==> src/rtl/alarm_timer.sv <==
// Elapsed-time alarm: arm/cancel over a req/ack handshake, tick-driven countdown,
// one-cycle ring on expiry and a pending-signal flag held until the process takes it.
module alarm_timer #(
  parameter int MSB = 3
) (
  input  logic         clock,
  input  logic         resetN,
  input  logic         tick,
  input  logic         req,
  input  logic [MSB:0] reqValue,
  output logic         ack,
  output logic [MSB:0] prevValue,
  output logic [MSB:0] timeToAlarm,
  output logic         ring,
  output logic         sigPending,
  input  logic         sigAck,
  output logic         sigOverrun
);

  localparam int W = MSB + 1;

  typedef enum logic [1:0] {
    IDLE    = 2'd0,
    ARMED   = 2'd1,
    EXPIRED = 2'd2
  } state_t;

  state_t       state_q, state_d;
  logic         ack_q;
  logic [MSB:0] time_q, time_d;
  logic [MSB:0] prev_q, prev_d;
  logic         pend_q, pend_d;
  logic         ovr_q, ovr_d;
  logic         accept;
  logic         expire;

  // A request held across its own ack is ignored, so every accept costs two cycles.
  assign accept = req & ~ack_q;
  // An accept in the same cycle swallows the tick, so it can never cause an expiry.
  assign expire = ~accept & tick & (time_q == W'(1));

  always_ff @(posedge clock or negedge resetN) begin
    if (!resetN) begin
      state_q <= IDLE;
    end else begin
      state_q <= state_d;
    end
  end

  always_comb begin
    state_d = state_q;
    if (accept) begin
      state_d = (reqValue != '0) ? ARMED : IDLE;
    end else begin
      case (state_q)
        IDLE:    state_d = IDLE;
        ARMED:   state_d = expire ? EXPIRED : ARMED;
        EXPIRED: state_d = IDLE;
        default: state_d = IDLE;
      endcase
    end
  end

  always_comb begin
    ring        = (state_q == EXPIRED);
    ack         = ack_q;
    prevValue   = prev_q;
    timeToAlarm = time_q;
    sigPending  = pend_q;
    sigOverrun  = ovr_q;
  end

  always_comb begin
    time_d = time_q;
    prev_d = prev_q;
    if (accept) begin
      time_d = reqValue;
      prev_d = time_q;
    end else if (tick && (time_q != '0)) begin
      time_d = time_q - W'(1);
    end
  end

  // sigAck retires the old signal even when a new expiry lands in the same cycle.
  always_comb begin
    pend_d = pend_q;
    ovr_d  = ovr_q;
    if (sigAck) begin
      pend_d = 1'b0;
      ovr_d  = 1'b0;
    end
    if (expire) begin
      pend_d = 1'b1;
      if (pend_q && !sigAck) begin
        ovr_d = 1'b1;
      end
    end
  end

  always_ff @(posedge clock or negedge resetN) begin
    if (!resetN) begin
      ack_q  <= 1'b0;
      time_q <= '0;
      prev_q <= '0;
      pend_q <= 1'b0;
      ovr_q  <= 1'b0;
    end else begin
      ack_q  <= accept;
      time_q <= time_d;
      prev_q <= prev_d;
      pend_q <= pend_d;
      ovr_q  <= ovr_d;
    end
  end

endmodule

==> config.mk <==
export PLATFORM = asap7
export DESIGN_NAME = alarm_timer
export DESIGN_NICKNAME = d
export VERILOG_FILES = /design/src/rtl/alarm_timer.sv
export SDC_FILE = /design/constraint.sdc
export NUM_CORES = 1
export LEC_CHECK = 0
export BUFFER_PORTS_ARGS = -buffer_cell BUFx4_ASAP7_75t_R
export CAP_MARGIN = 20
export CORE_UTILIZATION = 45
export CORNER = BC
export DETAILED_ROUTE_END_ITERATION = 7
export HOLD_SLACK_MARGIN = 8.0
export PLACE_DENSITY = 0.69
export SLEW_MARGIN = 20
export SYNTH_ARGS = -nofsm -noshare
export SYNTH_HDL_FRONTEND = slang
export SYNTH_SLANG_ARGS = --single-unit
==> constraint.sdc <==
# times in ps, capacitances in fF
create_clock -name clock -period 135 [get_ports clock]
set_input_delay 20.25 -clock clock [delete_from_list [all_inputs] [get_ports clock]]
set_output_delay 20.25 -clock clock [all_outputs]
set_load 1 [all_outputs]
==> metrics.txt, run 1 <==
port bufs 20; hold depth 3; first-pass GRT wire length approximately 350 um; status finished, violations left; Yosys cell types 25; GRT Residual Overflow 0; Tot GR Track Use 0.0636; peak supply drop 9.06 mV; worst endpoint required time about 150 ps; Final Instance Area around 17 um2; CTS clock-pin slew for the worst setup and hold paths 18 ps; pin slew with the least headroom to its limit 43.1 ps; violated checks setup timing; HP Class in -> reg; core area ~22 um2; Layout area overhead 63.9%; Die Area approximately 45 um2; pre-CTS WS 0.449 ps; Worst R2R Path Depth 5; vias in the first global route 802; Worst-Skew Late Latency around 31 ps; share of cells above drive strength 1 0.588; final hold violation count 0; Top Ports 21; TritonCTS Buffers 3; CTS tree done; total number of vias ~850; WL final between 200 and 250 um; commonest cells after routing, fill and taps aside 23 x BUFx3, 14 x BUFx4, 13 x DFFASRHQNx1, 13 x TIEHIx1, 11 x BUFx2; reg2reg setup slack -2 ps; nets@finish 141; num rows 17; Initial Util 0.469; max-cap violations 0; fin crit share 1.02; Synth Register Bits 13; most common cell after layout, fill and taps aside BUFx3; Static Leak around 8.9 nW; post-route setup slack -2.33 ps; Critical Setup Path Class reg -> reg; Die X roughly 6.7 um; hold path startpoint reqValue[1]; RR Startpoint timeToAlarm[3]; Fmax achieved roughly 7300 MHz; Die Y slightly below 7 um; antenna-violating nets left 0; Initial DRC Count 22; Slew Limit Fails 0; pwr dens between 20,000 and 30,000 mW/mm2; Hold Crit Endpoint timeToAlarm[1]; RR Endpoint timeToAlarm[0]; cells after synthesis between 60 and 70; Vias per Instance approximately 5.2; # setup viols final 4; Slew HR 0.865; CP arrival about 160 ps; CTS max path bufs 2; clk sinks 13; Crit. End Element register; CTS H-tree lvls 1; Overall Power ~0.00046 W; CP max FO 3; GPL Wtd Cong roughly 0.48; CP startpoint kind register; drt drc 0; drt wl/cell approximately 1.3 um; Avg Cell Area, Syn approximately 0.15 um2; sequential share of the synthesized area 0.488; Tmin final about 140 ps; Clock Tree Root BUFx2; Detail Placement HPWL between 100 and 150 um; Antenna Cells 0; post-layout util 0.768; placed cell area ~14 um2; largest net degree at the start of global routing 14; Mapped Area just over 10 um2; setup repair after global routing missed its margin yes; Final Skew between 1.5 and 2 ps; TritonRoute pass-1 iters 2; Syn. warnings 1
-- critical path, cell delays in order, from the launching register on --
cell,delay (ps)
DFFASRHQNx1,45
BUFx3,18
BUFx4f,14
AND3x1,14
OA211x2,24
AOI21x1,9
-- state kept, by name (all words and copies together), names as in the netlist --
register     flops
prevValue        4
timeToAlarm      4
state_q          2
ack              1
sigOverrun       1
sigPending       1
-- cells in the mapped netlist --
cell | count | area [um2]
OA211x2 | 1 | 0.117
AND3x1 | 3 | 0.262
BUFx4f | 1 | 0.117
OR2x4 | 1 | 0.117
NAND2x1 | 7 | 0.612
OR4x1 | 1 | 0.102
INVx3 | 1 | 0.0729
BUFx6f | 2 | 0.292
OR2x2 | 2 | 0.175
INVx2 | 1 | 0.0583
AO32x1 | 1 | 0.117
AO31x2 | 1 | 0.233
DFFASRHQNx1 | 13 | 4.93
TIEHIx1 | 1 | 0.0437
INVx1 | 12 | 0.525
NAND2x2 | 1 | 0.146
OAI22x1 | 1 | 0.146
OAI21x1 | 2 | 0.233
OA21x2 | 6 | 0.612
AND4x2 | 2 | 0.233
NAND3x1 | 2 | 0.321
AO221x1 | 1 | 0.146
NOR2x1 | 1 | 0.0875
AND5x2 | 1 | 0.292
AOI21x1 | 1 | 0.117
-- per-layer routing --
metal	wire length (um)	global-route usage	share of wire	up-vias
M7	0	0	0	-
M6	0	0	0	0
M5	8	0.0328	0.037	0
M4	23	0.0292	0.11	12
M3	108	0.130	0.50	48
M2	77	0.120	0.35	461
M1	-	-	-	331
-- area by class of cell --
cell class                 count  area [um2]
fill                         119        5.00
sequential                    13        4.93
tie                           13       0.569
inverter                      14       0.744
multi-input combinational     35        4.07
tap                           34       0.991
clock buffer                   4       0.292
timing repair buffer          52        4.97
-- through the flow --
step                      hold slack (ps)  std cells  setup TNS (ps)
after floorplan                      3.35         78           -13.1
final                                11.0        165           -7.55
after global placement               29.9        137               0
after detailed placement             29.9        137               0
after CTS                            8.35        158           -3.24
after global routing                 9.56        165           -20.9
-- report_power, final --
| part | total [W] | switching [W] | internal, W |
|---|---|---|---|
| Combinational | 0.000216 | 0.0000872 | 0.000129 |
| Clock | 0.0000885 | 0.0000491 | 0.0000394 |
| Sequential | 0.000157 | 0.0000119 | 0.000145 |
| Total | 0.000461 | 0.000148 | 0.000313 |
-- worst max-delay path by stage --
stage / startpoint / end / slack [ps] / depth (start not counted)
6_report: timeToAlarm[3] / timeToAlarm[0] / -2 / 5
4_1_cts: timeToAlarm[3] / timeToAlarm[0] / -2 / 5
3_3_place_gp: timeToAlarm[1] / state_q[1] / 3 / 2
3_5_place_dp: timeToAlarm[1] / state_q[1] / 0.4 / 2
2_1_floorplan: ack / prevValue[3] / -4 / 5
5_1_grt: timeToAlarm[2] / timeToAlarm[2] / -6 / 2
-- repair_timing --
item | 4_1_cts | 5_1_grt
hold buffers | 6 | 1
pin swaps | 5 | 2
endpoints found under the setup margin | 8 | 14
endpoints found under the hold margin | 17 | 1
setup buffers | 11 | 6
resized for setup | 10 | 7
-- cells by family after synthesis --
logic type	synth area share
buf+inv	0.105
compound gates	0.170
other cells	0.00433
simple gates	0.232
flops	0.488
Note: power is estimated with default switching activity, not from simulation.
==> run 2: changes to the inputs <==
--- a/config.mk
+++ b/config.mk
@@ -7,11 +7,11 @@
 export LEC_CHECK = 0
 export BUFFER_PORTS_ARGS = -buffer_cell BUFx4_ASAP7_75t_R
 export CAP_MARGIN = 20
-export CORE_UTILIZATION = 45
+export CORE_UTILIZATION = 46
 export CORNER = BC
 export DETAILED_ROUTE_END_ITERATION = 7
 export HOLD_SLACK_MARGIN = 8.0
-export PLACE_DENSITY = 0.69
+export PLACE_DENSITY = 0.71
 export SLEW_MARGIN = 20
 export SYNTH_ARGS = -nofsm -noshare
 export SYNTH_HDL_FRONTEND = slang
==> metrics.txt, run 2 (synthesis gave the netlist of run 1 again) <==
GPL Wtd Cong 0.490 (+1.6%); Worst R2R Path Depth 5 (unchanged); clk sinks 13 (unchanged); # setup viols final 3 (-1); total number of vias 830 (-2.6%); share of cells above drive strength 1 0.579 (-0.00842); Initial DRC Count 17 (-23%); CTS tree done; fin crit share 1.03 (+0.0162); CP startpoint kind register; core area 21.3 um2 (-1.1%); drt drc 0 (unchanged); WL final 210 um (-3.7%); GRT Residual Overflow 0 (unchanged); Placed Cells 136 (-0.73%); most common cell after layout, fill and taps aside BUFx3; Tot GR Track Use 0.0627 (-0.000930); Top Ports 21 (unchanged); CP most frequent cell BUFx6f; largest net degree at the start of global routing 14 (unchanged); num rows 17 (unchanged); Slew HR 0.861 (-0.00442); Layout area overhead 61.5%; worst endpoint required time 154 ps (about the same); drt wl/cell 1.31 um (-0.66%); CTS clock-pin slew for the worst setup and hold paths 18 ps (about the same); Antenna Cells 0 (unchanged); Die Y 6.69 um (-0.77%); WL M2 72 um (-6.5%); Detail Placement HPWL 144 um (+0.56%); post-route setup slack -4.52 ps (-2.19 ps); CTS max path bufs 2 (unchanged); status finished, violations left; CP max FO 2 (-1); TritonRoute pass-1 iters 2 (unchanged); delay-heaviest family, CP flip-flops; post-layout util 0.765 (-0.00270); port bufs 20 (unchanged); Clock Tree Root BUFx2; CTS H-tree lvls 1 (unchanged); CP arrival 159 ps (+2 ps); HP Class in -> reg; Slew Limit Fails 0 (unchanged); DR WL M3 108 um (unchanged); pin slew with the least headroom to its limit 44.5 ps (+1.41 ps); max-cap violations 0 (unchanged); peak supply drop 7.75 mV (-14%); vias in the first global route 805 (+0.37%); Slowest cell on crit path DFFASRHQNx1; Final Skew 1.88 ps (-0.0691 ps); Die X 6.69 um (-0.77%); Die Area 44.7 um2 (-1.5%); crit-path cells BUFx6f -> BUFx6f -> AND3x4 -> OA211x2 -> AOI21x1; routed wl M4 22 um (-4.3%); violated checks setup timing; Crit path depth 5 (unchanged); Initial Util 0.474 (+0.00545); first-pass GRT wire length 334 um (-3.2%); hold depth 2 (-1); Critical Setup Path Class reg -> reg; Vias per Instance 5.19 (+0.46%); max incr delay on CP 48 ps (+3 ps); setup repair after global routing missed its margin yes; Worst-Skew Late Latency 31 ps (about the same); pwr dens 28,300 mW/mm2 (+1.6%); Crit. End Element register; nets@finish 136 (-3.5%); Static Leak 8.71 nW (-1.6%); setup total negative slack -11.3 ps (-3.75 ps); commonest cells after routing, fill and taps aside 18 x BUFx3, 15 x BUFx4, 13 x DFFASRHQNx1, 13 x TIEHIx1, 11 x BUFx2; antenna-violating nets left 0 (unchanged); Fmax achieved 7170 MHz (-1.6%); TritonCTS Buffers 3 (unchanged); final hold violation count 0 (unchanged); non-filler cells, final 160 (-3.0%); Tmin final 140 ps (+2.19 ps); Critical path buffers and inverters 2 (unchanged)
run 2: path summary, 6_finish.rpt:
path | to | slack, ps | from
max | timeToAlarm[0] | -5 | timeToAlarm[3]
min | state_q[0] | 11 | req
max reg2reg | timeToAlarm[0] | -5 | timeToAlarm[3]
min reg2reg | sigOverrun | 38 | sigOverrun
max in group asynchronous | sigOverrun | 105 | resetN
min in group asynchronous | timeToAlarm[3] | 19 | resetN
run 2: layout make-up:
cell class	instances	area (um2)
well taps	34	0.991
flip-flops and latches	13	4.93
repair buffers	47	4.61
fillers	111	5.00
clock buffers	4	0.292
inverters	14	0.744
multi-input cells	35	4.18
tie cells	13	0.569
run 2: stage by stage:
step	cell area, um2	setup WS [ps]	hold slack [ps]	total power [W]
5_1_grt	16.3	-7.69	9.77	0.000476
4_1_cts	15.7	-3.87	8.06	0.000445
2_1_floorplan	10.6	-3.78	3.35	0.000258
3_3_place_gp	13.9	-2.74	29.7	0.000318
6_report	16.3	-4.52	11.4	0.000462
3_5_place_dp	13.9	-4.02	29.9	0.000319
run 2: what timing repair did:
| action | in CTS | in global routing |
|---|---|---|
| gates resized for setup | 12 | 6 |
| setup endpoints to repair | 8 | 11 |
| endpoints found under the hold margin | 17 | 1 |
| pin swaps | 4 | 4 |
| setup buffers | 10 | 3 |
| hold buffers | 6 | 1 |
run 2: where the power goes:
group	internal, W	total [W]	switching, W
combinational	0.000129	0.000216	0.0000869
clock	0.0000394	0.0000875	0.0000481
sequential	0.000145	0.000158	0.0000128
total	0.000314	0.000461	0.000148
run 2: per-layer routing:
metal	global-route usage	vias up	share of wire
M2	0.120	440	0.34
M5	0.0308	0	0.033
M7	0	-	0
M6	0	0	0
M4	0.0340	12	0.10
M3	0.124	57	0.51
M1	-	321	-
==> run 3: changes to the inputs <==
==> constraint.sdc (replaced) <==
# times in ps, capacitances in fF
create_clock -name clock -period 124 [get_ports clock]
set_input_delay 18.6 -clock clock [delete_from_list [all_inputs] [get_ports clock]]
set_output_delay 18.6 -clock clock [all_outputs]
set_load 1 [all_outputs]
==> metrics.txt, run 3 (synthesis gave the netlist of run 1 again) <==
# setup viols final 18 (+15); Vias per Instance 5.20 (+0.33%); Tmin final 141 ps; Static Leak 10.0 nW (+15%); setup repair after global routing missed its margin yes; Clock Tree Root BUFx2; CP arrival 123 ps (-36 ps); worst endpoint required time 105 ps (-49 ps); most common cell after layout, fill and taps aside BUFx3; drt drc 0 (unchanged); total number of vias 890 (+7.2%); Initial DRC Count 26 (+9); status finished, violations left; port bufs 20 (unchanged); CTS max path bufs 2 (unchanged); core area 21.3 um2 (unchanged); hold depth 3 (+1); Placed Cells 143 (+5.1%); TritonRoute pass-1 iters 2 (unchanged); Slew HR 0.861 (about the same); Layout area overhead 75.6%; Final Skew 2.01 ps (+0.130 ps); fin crit share 1.14; drt wl/cell 1.29 um (-1.5%); antenna-violating nets left 0 (unchanged); Initial Util 0.474 (unchanged); share of cells above drive strength 1 0.620 (+0.0411); Tot GR Track Use 0.0660 (+0.00336); Die Area 44.7 um2 (unchanged); TritonCTS Buffers 3 (unchanged); GPL Wtd Cong 0.494 (+0.82%); pin slew with the least headroom to its limit 44.6 ps (+0.124 ps); peak supply drop 10.0 mV (+29%); WL final 221 um (+5.2%); CP startpoint kind register; commonest cells after routing, fill and taps aside 23 x BUFx3, 14 x BUFx4, 13 x DFFASRHQNx1, 13 x TIEHIx1; Top Ports 21 (unchanged); Antenna Cells 0 (unchanged); CTS tree done; final hold violation count 0 (unchanged); CP max FO 2 (unchanged); Crit. End Element output pin; clk sinks 13 (unchanged); post-route setup slack -17.5 ps (-13.0 ps); CTS clock-pin slew for the worst setup and hold paths 17 ps (about the same); Die Y 6.69 um (unchanged); Worst-Skew Late Latency 30 ps (about the same); Detail Placement HPWL 146 um (+1.5%); violated checks setup timing; pwr dens 30,400 mW/mm2 (+7.3%); first-pass GRT wire length 366 um (+9.6%); HP Class in -> reg; largest net degree at the start of global routing 14 (unchanged); Critical Setup Path Class reg -> out; # fillers 96 (-14%); GRT Residual Overflow 0 (unchanged); Worst R2R Path Depth 5 (unchanged); Fmax achieved between 7000 and 8000 MHz; Slew Limit Fails 0 (unchanged); nets@finish 147 (+8.1%); Die X 6.69 um (unchanged); vias in the first global route 868 (+7.8%); post-layout util 0.832 (+0.0670); num rows 17 (unchanged); CTS H-tree lvls 1 (unchanged); max-cap violations 0 (unchanged); non-filler cells, final 171 (+6.9%)
-- run 3: changes by cell type in the layout (fill, tap and decap cells not counted) --
| cell | delta |
|---|---|
| INVx4 | +1 |
| BUFx6f | +5 |
| NAND3x1 | -1 |
| NAND3x2 | +1 |
| BUFx4 | -1 |
| INVx5 | +1 |
| BUFx3 | +5 |
| BUFx4f | +1 |
| INVx3 | -1 |
-- run 3: power by group --
group,switching (W),total (W),leakage (nW),internal [W]
Sequential,0.0000126,0.000170,1.51,0.000158
Clock,0.0000508,0.0000937,0.174,0.0000429
Combinational,0.000106,0.000275,8.36,0.000168
Total,0.000170,0.000539,10.0,0.000369
-- run 3: worst max-delay path, stage by stage (launching register included) --
cell and delay (ps):
DFFASRHQNx1 45, BUFx3 19, BUFx6f 13, INVx3 4, BUFx6f 10
-- run 3: final timing paths --
check | slack [ps] | startpoint | to
min | 10 | reqValue[1] | timeToAlarm[1]
max | -17 | timeToAlarm[1] | timeToAlarm[1]
max in group asynchronous | 95 | resetN | timeToAlarm[0]
max reg2reg | -16 | timeToAlarm[1] | timeToAlarm[0]
min reg2reg | 48 | sigOverrun | sigOverrun
min in group asynchronous | 16 | resetN | prevValue[3]
-- run 3: final cells by class --
cell class                 count  area (um2)  share of cell area
clock buffer                   4       0.292              0.0164
inverter                      14       0.758              0.0427
multi-input combinational     35        4.32               0.243
sequential                    13        4.93               0.278
tap                           34       0.991              0.0559
tie                           13       0.569              0.0320
timing repair buffer          57        5.79               0.326
timing repair inverter         1       0.102             0.00575
-- run 3: layer usage --
metal / GRT usage / wire [um] / vias to the layer above
M6: 0 / 0 / 0
M5: 0.0229 / 7 / 0
M7: 0 / 0 / -
M4: 0.0292 / 23 / 12
M3: 0.136 / 112 / 47
M2: 0.135 / 77 / 489
M1: - / - / 342
-- run 3: repair_timing --
item,CTS,global route
resized for setup,19,9
hold endpoints to repair,17,0
setup buffers,12,5
cloned,1,0
setup endpoints to repair,15,19
pin swaps,3,5
hold buffers,7,0
-- run 3: per-stage QoR --
step | worst slack (ps) | total power [W] | hold WS [ps] | instance area (um2) | TNS, ps
after CTS | -13.5 | 0.000522 | 9.45 | 16.9 | -115
after floorplan | -14.7 | 0.000283 | 1.70 | 10.7 | -72.5
after global routing | -21.1 | 0.000556 | 9.14 | 17.7 | -219
after global placement | -4.79 | 0.000368 | 28.2 | 14.5 | -9.22
after detailed placement | -7.01 | 0.000369 | 28.4 | 14.5 | -15.0
final | -17.5 | 0.000539 | 10.1 | 17.7 | -164
